[config.mk]
export PLATFORM = ihp-sg13g2
export DESIGN_NAME = sync_fifo_param_flat
export DESIGN_NICKNAME = d
export VERILOG_FILES = /design/src/rtl/sync_fifo_param_pkg.sv /design/src/rtl/sync_fifo_param_if.sv /design/src/rtl/fifo_ram_dp.sv /design/src/rtl/sync_fifo_param.sv /design/src/flat_wrapper.sv
export SDC_FILE = /design/constraint.sdc
export NUM_CORES = 1
export LEC_CHECK = 0
export ABC_CLOCK_PERIOD_IN_PS = 1500
export BUFFER_PORTS_ARGS = -buffer_cell sg13g2_buf_2
export CAP_MARGIN = 0
export CORE_ASPECT_RATIO = 1.4
export CORE_UTILIZATION = 45
export DETAILED_ROUTE_END_ITERATION = 7
export PLACE_DENSITY = 0.63
export SETUP_SLACK_MARGIN = 0.3
export SYNTH_ARGS = -nofsm -noshare
export SYNTH_HDL_FRONTEND = slang
export SYNTH_SLANG_ARGS = --single-unit
[constraint.sdc]
create_clock -name clk -period 1.5 [get_ports clk]
set_input_delay 0.15 -clock clk [delete_from_list [all_inputs] [get_ports clk]]
set_output_delay 0.15 -clock clk [all_outputs]
set_load 0.01 [all_outputs]
[src/rtl/sync_fifo_param_pkg.sv]
// Shared FIFO definitions: default geometry, read-mode constants and the per-cycle op type.
package sync_fifo_param_pkg;

    localparam int unsigned FIFO_DEF_DATA_WIDTH = 4;
    localparam int unsigned FIFO_DEF_ADDR_WIDTH = 3;

    localparam int unsigned FIFO_MODE_STD  = 0;
    localparam int unsigned FIFO_MODE_FWFT = 1;

    // Accepted operations for one cycle, after gating with full/empty.
    typedef struct packed {
        logic wr;
        logic rd;
    } fifo_op_t;

endpackage

[src/rtl/sync_fifo_param_if.sv]
// Producer/consumer handshake and status bundle for sync_fifo_param.
interface sync_fifo_param_if
    import sync_fifo_param_pkg::*;
#(
    parameter int unsigned DATA_WIDTH = FIFO_DEF_DATA_WIDTH,
    parameter int unsigned ADDR_WIDTH = FIFO_DEF_ADDR_WIDTH
);

    logic                  wr_en;
    logic [DATA_WIDTH-1:0] wr_data;
    logic                  rd_en;
    logic [DATA_WIDTH-1:0] rd_data;
    logic                  rd_valid;
    logic                  full;
    logic                  empty;
    logic                  almost_full;
    logic                  almost_empty;
    logic [ADDR_WIDTH:0]   count;
    logic                  overflow;
    logic                  underflow;
    logic                  clr_err;

    modport master (
        output wr_en, wr_data, rd_en, clr_err,
        input  rd_data, rd_valid, full, empty, almost_full, almost_empty,
               count, overflow, underflow
    );

    modport slave (
        input  wr_en, wr_data, rd_en, clr_err,
        output rd_data, rd_valid, full, empty, almost_full, almost_empty,
               count, overflow, underflow
    );

endinterface

[src/rtl/fifo_ram_dp.sv]
// DEPTH x DATA_WIDTH register array: synchronous write port, asynchronous read port.
module fifo_ram_dp #(
    parameter int unsigned DATA_WIDTH = 4,
    parameter int unsigned ADDR_WIDTH = 3
) (
    input  logic                  clk,
    input  logic                  we,
    input  logic [ADDR_WIDTH-1:0] waddr,
    input  logic [DATA_WIDTH-1:0] wdata,
    input  logic [ADDR_WIDTH-1:0] raddr,
    output logic [DATA_WIDTH-1:0] rdata
);

    localparam int unsigned DEPTH = 1 << ADDR_WIDTH;

    logic [DATA_WIDTH-1:0] mem [DEPTH];

    // Storage is intentionally not reset; pointers define what is valid.
    always_ff @(posedge clk) begin
        if (we) begin
            mem[waddr] <= wdata;
        end
    end

    assign rdata = mem[raddr];

endmodule

[src/rtl/sync_fifo_param.sv]
// Single-clock parametrised FIFO with occupancy count, threshold flags,
// sticky overflow/underflow and optional first-word-fall-through read.
module sync_fifo_param
    import sync_fifo_param_pkg::*;
#(
    parameter int unsigned DATA_WIDTH    = FIFO_DEF_DATA_WIDTH,
    parameter int unsigned ADDR_WIDTH    = FIFO_DEF_ADDR_WIDTH,
    parameter int unsigned AFULL_THRESH  = 6,
    parameter int unsigned AEMPTY_THRESH = 2,
    parameter int unsigned FWFT          = FIFO_MODE_STD
) (
    input  logic             clk,
    input  logic             rst,
    sync_fifo_param_if.slave bus
);

    localparam int unsigned DEPTH = 1 << ADDR_WIDTH;
    localparam int unsigned CNT_W = ADDR_WIDTH + 1;

    if (AFULL_THRESH < 1 || AFULL_THRESH > DEPTH) begin : g_bad_afull
        $error("sync_fifo_param: AFULL_THRESH must be in 1..DEPTH");
    end
    if (AEMPTY_THRESH > DEPTH - 1) begin : g_bad_aempty
        $error("sync_fifo_param: AEMPTY_THRESH must be in 0..DEPTH-1");
    end
    if (FWFT > FIFO_MODE_FWFT) begin : g_bad_mode
        $error("sync_fifo_param: FWFT must be 0 or 1");
    end

    logic [ADDR_WIDTH-1:0] wr_ptr;
    logic [ADDR_WIDTH-1:0] rd_ptr;
    logic [CNT_W-1:0]      count_q;
    logic [CNT_W-1:0]      count_d;
    logic                  full_q;
    logic                  empty_q;
    logic                  afull_q;
    logic                  aempty_q;
    logic                  ovf_q;
    logic                  unf_q;
    logic [DATA_WIDTH-1:0] ram_rdata;
    fifo_op_t              acc_c;

    // Acceptance uses the registered flags, so a blocked op never touches state.
    always_comb begin
        acc_c    = '0;
        acc_c.wr = bus.wr_en && !full_q;
        acc_c.rd = bus.rd_en && !empty_q;
        count_d  = count_q;
        if (acc_c.wr && !acc_c.rd) begin
            count_d = count_q + CNT_W'(1);
        end else if (!acc_c.wr && acc_c.rd) begin
            count_d = count_q - CNT_W'(1);
        end
    end

    // Flags are registered from the next count so they track count exactly.
    always_ff @(posedge clk) begin
        if (rst) begin
            wr_ptr   <= '0;
            rd_ptr   <= '0;
            count_q  <= '0;
            full_q   <= 1'b0;
            empty_q  <= 1'b1;
            afull_q  <= 1'b0;
            aempty_q <= 1'b1;
            ovf_q    <= 1'b0;
            unf_q    <= 1'b0;
        end else begin
            if (acc_c.wr) wr_ptr <= wr_ptr + ADDR_WIDTH'(1);
            if (acc_c.rd) rd_ptr <= rd_ptr + ADDR_WIDTH'(1);
            count_q  <= count_d;
            full_q   <= (count_d == CNT_W'(DEPTH));
            empty_q  <= (count_d == '0);
            afull_q  <= (count_d >= CNT_W'(AFULL_THRESH));
            aempty_q <= (count_d <= CNT_W'(AEMPTY_THRESH));
            // Set beats clear when both happen in the same cycle.
            if (bus.wr_en && full_q) begin
                ovf_q <= 1'b1;
            end else if (bus.clr_err) begin
                ovf_q <= 1'b0;
            end
            if (bus.rd_en && empty_q) begin
                unf_q <= 1'b1;
            end else if (bus.clr_err) begin
                unf_q <= 1'b0;
            end
        end
    end

    fifo_ram_dp #(
        .DATA_WIDTH (DATA_WIDTH),
        .ADDR_WIDTH (ADDR_WIDTH)
    ) u_ram (
        .clk   (clk),
        .we    (acc_c.wr),
        .waddr (wr_ptr),
        .wdata (bus.wr_data),
        .raddr (rd_ptr),
        .rdata (ram_rdata)
    );

    if (FWFT == FIFO_MODE_FWFT) begin : g_fwft
        // Head word is presented directly; rd_en acts as a pop.
        assign bus.rd_data  = ram_rdata;
        assign bus.rd_valid = !empty_q;
    end else begin : g_std
        logic [DATA_WIDTH-1:0] rd_data_q;
        logic                  rd_valid_q;

        always_ff @(posedge clk) begin
            if (rst) begin
                rd_data_q  <= '0;
                rd_valid_q <= 1'b0;
            end else begin
                rd_valid_q <= acc_c.rd;
                if (acc_c.rd) rd_data_q <= ram_rdata;
            end
        end

        assign bus.rd_data  = rd_data_q;
        assign bus.rd_valid = rd_valid_q;
    end

    assign bus.full         = full_q;
    assign bus.empty        = empty_q;
    assign bus.almost_full  = afull_q;
    assign bus.almost_empty = aempty_q;
    assign bus.count        = count_q;
    assign bus.overflow     = ovf_q;
    assign bus.underflow    = unf_q;

endmodule

[src/flat_wrapper.sv]
// flat-port wrapper written by rule: the top's interface ports become plain ports
module sync_fifo_param_flat import sync_fifo_param_pkg::*;
#(
    parameter int unsigned DATA_WIDTH    = FIFO_DEF_DATA_WIDTH,
    parameter int unsigned ADDR_WIDTH    = FIFO_DEF_ADDR_WIDTH,
    parameter int unsigned AFULL_THRESH  = 6,
    parameter int unsigned AEMPTY_THRESH = 2,
    parameter int unsigned FWFT          = FIFO_MODE_STD
)
  (clk, rst, bus_wr_en, bus_wr_data, bus_rd_en, bus_clr_err, bus_rd_data, bus_rd_valid, bus_full, bus_empty, bus_almost_full, bus_almost_empty, bus_count, bus_overflow, bus_underflow);
  sync_fifo_param_if #(.DATA_WIDTH(DATA_WIDTH), .ADDR_WIDTH(ADDR_WIDTH)) bus_i ();
  input  logic clk;
  input  logic rst;
  input wire logic [$bits(bus_i.wr_en)-1:0] bus_wr_en;
  input wire logic [$bits(bus_i.wr_data)-1:0] bus_wr_data;
  input wire logic [$bits(bus_i.rd_en)-1:0] bus_rd_en;
  input wire logic [$bits(bus_i.clr_err)-1:0] bus_clr_err;
  output wire logic [$bits(bus_i.rd_data)-1:0] bus_rd_data;
  output wire logic [$bits(bus_i.rd_valid)-1:0] bus_rd_valid;
  output wire logic [$bits(bus_i.full)-1:0] bus_full;
  output wire logic [$bits(bus_i.empty)-1:0] bus_empty;
  output wire logic [$bits(bus_i.almost_full)-1:0] bus_almost_full;
  output wire logic [$bits(bus_i.almost_empty)-1:0] bus_almost_empty;
  output wire logic [$bits(bus_i.count)-1:0] bus_count;
  output wire logic [$bits(bus_i.overflow)-1:0] bus_overflow;
  output wire logic [$bits(bus_i.underflow)-1:0] bus_underflow;
  assign bus_i.wr_en = bus_wr_en;
  assign bus_i.wr_data = bus_wr_data;
  assign bus_i.rd_en = bus_rd_en;
  assign bus_i.clr_err = bus_clr_err;
  assign bus_rd_data = bus_i.rd_data;
  assign bus_rd_valid = bus_i.rd_valid;
  assign bus_full = bus_i.full;
  assign bus_empty = bus_i.empty;
  assign bus_almost_full = bus_i.almost_full;
  assign bus_almost_empty = bus_i.almost_empty;
  assign bus_count = bus_i.count;
  assign bus_overflow = bus_i.overflow;
  assign bus_underflow = bus_i.underflow;
  sync_fifo_param #(.DATA_WIDTH(DATA_WIDTH), .ADDR_WIDTH(ADDR_WIDTH), .AFULL_THRESH(AFULL_THRESH), .AEMPTY_THRESH(AEMPTY_THRESH), .FWFT(FWFT)) u_core (.clk(clk), .rst(rst), .bus(bus_i));
endmodule
==> results of run 1 <==
## cells by family after synthesis
family,after synthesis,synth area share
AND/OR/NAND/NOR,67,0.1346
AO/OA/AOI/OAI,13,0.02812
other,1,0.001608
buffers and inverters,12,0.02291
flip-flops,53,0.5752
multiplexers,43,0.2118
XOR/XNOR,8,0.02572
## where the power goes
group | switching (mW) | internal (mW)
registers | 0.113 | 2.23
logic | 0.203 | 0.297
clock network | 0.292 | 0.227
total | 0.609 | 2.76
## cells in the final DEF, fill, tap and decap left out, types with 9 or more instances in the layout
cell type / instances
nor2_1: 26
mux2_1: 26
tiehi: 53
buf_4: 9
mux2_2: 9
buf_1: 9
buf_2: 24
dfrbpq_1: 53
## per-stage QoR
stage                     area (um2)    util  setup slack, ns  std cells  hold slack, ns
after floorplan                 4892       -           0.5273        249          0.2027
after global placement          5091  0.5345           0.3637        274          0.2932
after detailed placement        5091  0.5345           0.3527        274          0.2967
after CTS                       5238  0.5499           0.3807        286         0.06324
after global routing            5245  0.5507           0.3106        287         0.06070
final                           5245  0.5507           0.3654        287         0.06974
## area by class of cell
| class | instances | area [um2] | share of cell area |
|---|---|---|---|
| tie cells | 53 | 384.7 | 0.07333 |
| multi-input cells | 131 | 1807 | 0.3445 |
| clock buffers | 9 | 130.6 | 0.02490 |
| flip-flops and latches | 53 | 2596 | 0.4950 |
| inverters | 5 | 27.22 | 0.005189 |
| clock inverters | 3 | 16.33 | 0.003113 |
| repair buffers | 33 | 283.0 | 0.05396 |
## critical path, stage by stage, from the launching register on
cell and delay (ns):
dfrbpq_1 0.21, nand2b_1 0.17, nor2_1 0.16, mux2_1 0.20, nor3_1 0.16, a21oi_1 0.11
## state kept, by name, indices dropped and copies added (netlist names)
register and flops:
u_core.bus.full 1, u_core.bus.underflow 1, u_core.bus.almost_full 1, u_core.bus.empty 1, u_core.bus.almost_empty 1, u_core.wr_ptr 3
u_core.rd_ptr 3, u_core.bus.rd_data 4, u_core.bus.rd_valid 1, u_core.bus.count 4, u_core.u_ram.mem 32, u_core.bus.overflow 1
## metal layers
metal / wire (um) / up-vias / global-route usage
Metal1: - / 867 / -
Metal2: 3938 / 655 / 0.1465
Metal3: 2769 / 14 / 0.08072
Metal4: 63 / 0 / 0
Metal5: 0 / - / 0
## path summary, 6_finish.rpt
check | startpoint | end | slack (ns) | cells past startpoint
hold reg to reg | u_core.bus.overflow | u_core.bus.overflow | 0.31 | 2
hold / removal | rst | u_core.bus.rd_valid | 0.07 | 2
setup / recovery | u_core.bus.empty | u_core.bus.almost_empty | 0.37 | 5
setup reg to reg | u_core.bus.empty | u_core.bus.almost_empty | 0.37 | 5
==> results_dict.tcl, run 1 <==
set metrics [dict create \
    status "completed" \
    grt_usage 0.05509 \
    max_cap_violations 0 \
    dieArea_um2 18370 \
    synthCells 197 \
    drc 0 \
    syn_area_per_cell_um2 22.91 \
    setup_viol 0 \
    dp_hpwl_mm 5.351 \
    cp-start-kind "flop" \
    wl_per_cell_um 23.59 \
    rows 30 \
    grt_pass1_wl_mm 10.85 \
    port_buffers 23 \
    drv_fanout 0 \
    syn_area_um2 4514 \
    slew-limit-headroom 0.8489 \
    fin_nets 295 \
    seq_area_frac_synth 0.5752 \
    grt_pass1_vias 1684 \
    routed_wirelength_mm 6.771 \
    area_delta_synth_final_pct 16.20 \
    cts_resized 0 \
    dr.pass1.iters 4 \
    period_needed_ns 1.135 \
    drt_iter0_drc 92 \
    max-vdd-ir-drop_mv 2.934 \
    cts_hold_repair.buffers 0 \
    hp-class "in2reg" \
    antenna_left 0 \
    fillCellCount 519 \
    ys_seq_elements 53 \
    pin_count 24 \
    antenna_cells 0 \
    cts_buffers 9 \
    placeableCoreArea_um2 9526 \
    vias 1536 \
    post-cts-setup-buffers 0 \
    worstPathRequired_ns 1.61 \
    cts_sinks 53 \
    crit_path_max_fanout 5 \
    finalMaxSlewViolations 0 \
    fin_crit_sh 0.7564 \
    tns_ns 0 \
    yosysMostFrequentCell "dfrbpq_1" \
    cts.path.max_buffers 2 \
    vias_per_cell 5.352 \
    die_w_um 119.7 \
    gp_congestion 0.4457 \
    drive_above_1_share 0.1777 \
    power_density_nw_per_um2 641.5 \
    ys.flop_type "dfrbpq_1" \
    antenna_found_initial 0 \
    fmax_mhz 881.4 \
    taps 0 \
    crit_type "reg2reg" \
    synthDistinctLibCells 31 \
    clk_latency_ns 0.23 \
    cts_tree "built" \
    endpoint_kind "flop" \
    grt_max_degree 9 \
    synth_top_area_share 0.5752 \
    synth_area_leaders "dfrbpq_1 (58%), mux2_1 (10%), mux4_1 (6.8%)" \
    tightest_slew_ns 0.3790 \
    yosys.area.top_type "dfrbpq_1" \
    overflow 0 \
    ys_top_cells_by_count "dfrbpq_1 (53), mux2_1 (26), nor2_1 (26)" \
    clk_pin_slew_ns 0.05 \
    grt_setup_unrepaired "no" \
    p_leak_nw 290.9 \
    die_h_um 153.5 \
    crit_arrival_ns 1.24 \
    htree_levels 3 \
    start_util 0.4739 \
    yosys_warnings 1 \
    root_buffer "buf_4" \
    hold_viol 0 \
    clock_skew_ns 0.003763 \
    power.total_mw 3.365 \
]
(Power assumes the default switching activity.)
==> run 2: changes to the inputs <==
Settings changed: ABC_AREA set to 1, ABC_CLOCK_PERIOD_IN_PS 1500 to 1100.
Clock period 1.5 ns to 1.1 ns, I/O delays scaled along.
==> run 2 against run 1 <==
Against the previous run: worst setup slack lost 0.25 ns; largest power group unchanged; flip-flop and latch count is the same; wire length grew 27%; critical path type unchanged; global-route usage grew 1.0 points.
==> results_dict.tcl, run 2 <==
set metrics [dict create \
    status "completed" \
    setup_viol 0 \
    vias 2206 \
    vias_per_cell 5.252 \
    crit_slowest_cell "dfrbpq_2" \
    dieArea_um2 18630 \
    cts_buffers 9 \
    synthCells 295 \
    fin_area_um2 5935 \
    cts.path.max_buffers 2 \
    ys_top_cells_by_count "nand2_1 (61), dfrbpq_1 (53), nand3_1 (31)" \
    crit_type "reg2reg" \
    taps 0 \
    period_needed_ns 0.9883 \
    grt_setup_unrepaired "yes" \
    largest_reg_flops 32 \
    grt_pass1_vias 2126 \
    endpoint_kind "flop" \
    path_common_cell "nor2_2" \
    power_density_nw_per_um2 794.0 \
    root_buffer "buf_4" \
    htree_levels 3 \
    syn_area_um2 4603 \
    max_flop_register "u_core.u_ram.mem" \
    routed_wirelength_mm 8.597 \
    grt_pass1_wl_mm 13.25 \
    yosysMostFrequentCell "nand2_1" \
    tightest_slew_ns 0.2452 \
    fmax_mhz 1012 \
    dp.cells 375 \
    cts_hold_repair.buffers 0 \
    drc 0 \
    wl_per_cell_um 20.47 \
    syn_area_per_cell_um2 15.60 \
    yosys_warnings 1 \
    cp-start-kind "flop" \
    cts_tree "built" \
    antenna_found_initial 0 \
    antenna_left 0 \
    layout_common_cells "tiehi (53), nand2_1 (52), dfrbpq_1 (47)" \
    gp_congestion 0.4525 \
    r2r_setup_slack_ns 0.11 \
    cpPeakStageDelay_ns 0.21 \
    grt_max_degree 9 \
    clk_pin_slew_ns 0.05 \
    tns_ns 0 \
    hold_viol 0 \
    drt_iter0_drc 90 \
    fin_nets 424 \
    worstPathRequired_ns 1.21 \
    pin_count 24 \
    fin_crit_sh 0.8984 \
    synth_area_leaders "dfrbpq_1 (56%), nand2_1 (9.6%), nand3_1 (6.1%)" \
    layout_commonest_cell "tiehi" \
    hp-class "in2reg" \
    die_h_um 154.7 \
    yosys.area.top_type "dfrbpq_1" \
    drive_above_1_share 0.2810 \
    crit_chain "nor2_2 -> nand2_2 -> buf_2 -> buf_2 -> nor2_2 -> buf_8 -> nor2_2 -> a21oi_1" \
    dp_hpwl_mm 6.138 \
    drv_fanout 0 \
    cts_sinks 53 \
    synth_top_area_share 0.5641 \
    ys_seq_elements 53 \
    area_delta_synth_final_pct 28.93 \
    layoutNonFillerInstCount 420 \
    postPlaceCellArea_um2 5253 \
    clock_skew_ns 0.005575 \
    clk_latency_ns 0.24 \
    grt_usage 0.06530 \
    crit_arrival_ns 1.10 \
    antenna_cells 0 \
    overflow 0 \
    die_w_um 120.5 \
    port_buffers 23 \
    rows 31 \
    slew-limit-headroom 0.9022 \
    ys.flop_type "dfrbpq_1" \
    finalMaxSlewViolations 0 \
    max-vdd-ir-drop_mv 4.560 \
    p_leak_nw 270.8 \
    placeableCoreArea_um2 9956 \
    start_util 0.4624 \
    crit_path_max_fanout 8 \
    max_cap_violations 0 \
    synthDistinctLibCells 20 \
    dr.pass1.iters 4 \
    seq_area_frac_synth 0.5641 \
]
-- run 2: what timing repair did --
action	CTS	global route
endpoints found under the setup margin	47	49
pin swaps	19	20
gates resized for setup	29	33
setup buffers	18	11
-- run 2: worst paths after layout --
path / to / cells after the start / start
max reg2reg: u_core.u_ram.mem[7][2] / 8 / u_core.bus.full
min: u_core.bus.overflow / 4 / bus_clr_err
max: u_core.u_ram.mem[7][2] / 8 / u_core.bus.full
min reg2reg: u_core.u_ram.mem[3][3] / 2 / u_core.u_ram.mem[3][3]
-- run 2: stage by stage --
stage	setup slack (ns)	hold WS, ns	power, mW	utilization
after floorplan	0.2140	0.1687	3.621	-
after global placement	0.1173	0.2778	3.825	0.5276
after detailed placement	0.1023	0.2811	3.839	0.5276
after CTS	0.1364	0.06012	4.679	0.5728
after global routing	0.03728	0.04611	4.918	0.5961
final	0.1117	0.06664	4.712	0.5961
-- run 2: cell type report --
type	instances	area, um2
fillers	591	4021
flip-flops and latches	53	2607
multi-input cells	212	1960
repair buffers	64	662.3
inverters	22	145.2
clock inverters	3	16.33
clock buffers	13	159.7
tie cells	53	384.7
-- run 2: where the power goes --
group          switching [mW]  internal, mW  total [mW]
combinational           0.393         0.348       0.741
clock                   0.426         0.351       0.777
sequential              0.152          3.04        3.19
total                   0.971          3.74        4.71
-- run 2: cell families (layout without fill, tap and decap cells) --
group / after synthesis / count (layout) / synth area share
simple gates: 162 / 162 / 0.2944
flops: 53 / 53 / 0.5641
compound gates: 49 / 49 / 0.09657
buf+inv: 29 / 102 / 0.04020
other cells: 1 / 53 / 0.001577
xor+xnor: 1 / 1 / 0.003153
-- run 2: metal layers --
| layer | track usage | wire (um) | share of wire |
|---|---|---|---|
| Metal2 | 0.1781 | 5212 | 0.61 |
| Metal3 | 0.09217 | 3200 | 0.37 |
| Metal4 | 0 | 185 | 0.022 |
| Metal5 | 0 | 0 | 0 |
-- run 2: worst max-delay path: cells and delay by family, from the launching register on --
family,cells,cell delay [ns]
AO/OA/AOI/OAI,1,0.05
buffers and inverters,3,0.29
AND/OR/NAND/NOR,4,0.32
flip-flops,1,0.21
==> run 3: changes to the inputs <==
==> constraint.sdc (replaced) <==
create_clock -name clk -period 1.1 [get_ports clk]
set_input_delay 0.22 -clock clk [delete_from_list [all_inputs] [get_ports clk]]
set_output_delay 0.22 -clock clk [all_outputs]
set_load 0.01 [all_outputs]
==> run 3 against run 2 <==
Against the previous run: final cell count increased by 2.1%; fmax is 0.29% higher; clock power is 0.8% higher; global-route usage is 0.13 points higher; worst setup slack improved by 0.0029 ns; register-to-register slack about the same; sequential power barely moved; flip-flop and latch count did not move; combinational power grew 7.3%; critical path depth up 1; critical path type unchanged; largest cell class unchanged.
==> results_dict.tcl, run 3 (synthesis gave the netlist of run 2 again) <==
set metrics [dict create \
    status "completed" \
    cpPeakStageDelay_ns 0.21 \
    layout_common_cells "tiehi (53), nand2_1 (52), dfrbpq_1 (47)" \
    max-vdd-ir-drop_mv 8.115 \
    dr_wl_metal3_mm 3.064 \
    crit_path_max_fanout 4 \
    drv_fanout 0 \
    start_util 0.4624 \
    clock_skew_ns 0.004236 \
    wl_metal2_mm 5.235 \
    fin_nets 433 \
    hold_slack_ns 0.1668 \
    die_w_um 120.5 \
    pin_count 24 \
    rows 31 \
    cp_top_family "simple AND/OR/NAND/NOR gates" \
    wl_per_cell_um 19.87 \
    fin_crit_sh 0.8958 \
    tns_ns 0 \
    crit_slowest_cell "dfrbpq_2" \
    antenna_found_initial 0 \
    overflow 0 \
    clk_latency_ns 0.24 \
    fin_area_um2 6004 \
    vias_per_cell 5.100 \
    cts_sinks 53 \
    period_needed_ns 0.9854 \
    hold_viol 0 \
    cts_tree "built" \
    max_flop_register "u_core.u_ram.mem" \
    clk_pin_slew_ns 0.05 \
    gp_congestion 0.4355 \
    worstPathRequired_ns 1.22 \
    taps 0 \
    layout_commonest_cell "tiehi" \
    grt_usage 0.06662 \
    die_h_um 154.7 \
    dp_hpwl_mm 6.060 \
    cp-start-kind "flop" \
    vias 2188 \
    max_cap_violations 0 \
    drt_iter0_drc 124 \
    grt_pass1_vias 2106 \
    postPlaceCellArea_um2 5347 \
    grt_setup_unrepaired "yes" \
    crit_type "reg2reg" \
    power_density_nw_per_um2 789.2 \
    dr.pass1.iters 4 \
    port_buffers 23 \
    cts_buffers 9 \
    antenna_left 0 \
    root_buffer "buf_4" \
    wl_metal4_um 226 \
    cts.path.max_buffers 2 \
    r2r_setup_slack_ns 0.11 \
    drc 0 \
    slew-limit-headroom 0.9005 \
    largest_reg_flops 32 \
    crit_arrival_ns 1.10 \
    fmax_mhz 1015 \
    hp-class "in2reg" \
    grt_pass1_wl_mm 13.41 \
    routed_wirelength_mm 8.526 \
    antenna_cells 0 \
    dieArea_um2 18630 \
    setup_viol 0 \
    area_delta_synth_final_pct 30.43 \
    path_buf_inv 1 \
    placeableCoreArea_um2 9956 \
    path_common_cell "nand2_2" \
    tightest_slew_ns 0.2495 \
    finalMaxSlewViolations 0 \
    crit_chain "nor2_2 -> buf_2 -> nand2_2 -> nand2_2 -> nand2_2 -> nand2_2 -> nand2_2 -> nor2_2 -> nor2b_1" \
    endpoint_kind "flop" \
    drive_above_1_share 0.2657 \
    p_leak_nw 273.3 \
    htree_levels 3 \
    grt_max_degree 9 \
]
run 3: changes by cell type in the layout (fill, tap and decap cells not counted), sizes merged:
cell,change
buf,+9
run 3: worst paths after layout:
| path | from | to | depth (start not counted) |
|---|---|---|---|
| max | u_core.bus.empty | u_core.bus.full | 9 |
| min | rst | u_core.bus.count[3] | 2 |
| max reg2reg | u_core.bus.empty | u_core.bus.full | 9 |
| min reg2reg | u_core.u_ram.mem[4][0] | u_core.u_ram.mem[4][0] | 2 |
run 3: stage by stage:
stage / power [mW] / util / std cells / worst slack (ns)
6_report: 4.738 / 0.6031 / 429 / 0.1146
5_1_grt: 4.965 / 0.6031 / 429 / 0.05087
4_1_cts: 4.722 / 0.5856 / 419 / 0.1434
3_5_place_dp: 3.849 / 0.5371 / 382 / -0.01293
3_3_place_gp: 3.834 / 0.5371 / 382 / 0.01559
2_1_floorplan: 3.614 / - / 347 / 0.1952
run 3: layout make-up:
class	count	area, um2
clock inverters	3	16.33
multi-input cells	212	1940
fillers	564	3952
repair buffers	73	734.8
flip-flops and latches	53	2607
inverters	22	161.5
tie cells	53	384.7
clock buffers	13	159.7
run 3: power breakdown:
group / internal, mW / switching, mW / total, mW
logic: 0.375 / 0.420 / 0.795
registers: 3.04 / 0.117 / 3.16
clock network: 0.351 / 0.432 / 0.783
total: 3.77 / 0.970 / 4.74
run 3: worst register-to-register path: stages (launching register included):
cell      delay [ns]
dfrbpq_2        0.21
nor2_2          0.10
buf_2           0.10
nand2_2         0.08
nand2_2         0.07
nand2_2         0.05
nand2_2         0.04
nand2_2         0.06
nor2_2          0.06
nor2b_1         0.09
run 3: metal layers:
| metal | vias to the layer above | share of wire | GRT usage |
|---|---|---|---|
| Metal1 | 1213 | - | - |
| Metal2 | 937 | 0.61 | 0.1945 |
| Metal3 | 38 | 0.36 | 0.08395 |
| Metal4 | 0 | 0.027 | 0 |
| Metal5 | - | 0 | 0 |
run 3: what timing repair did:
action | 4_1_cts | 5_1_grt
setup buffers | 21 | 10
pin swaps | 17 | 22
resized for setup | 35 | 21
setup endpoints to repair | 51 | 55
hold buffers | 0 | 0
endpoints found under the hold margin | 0 | 0
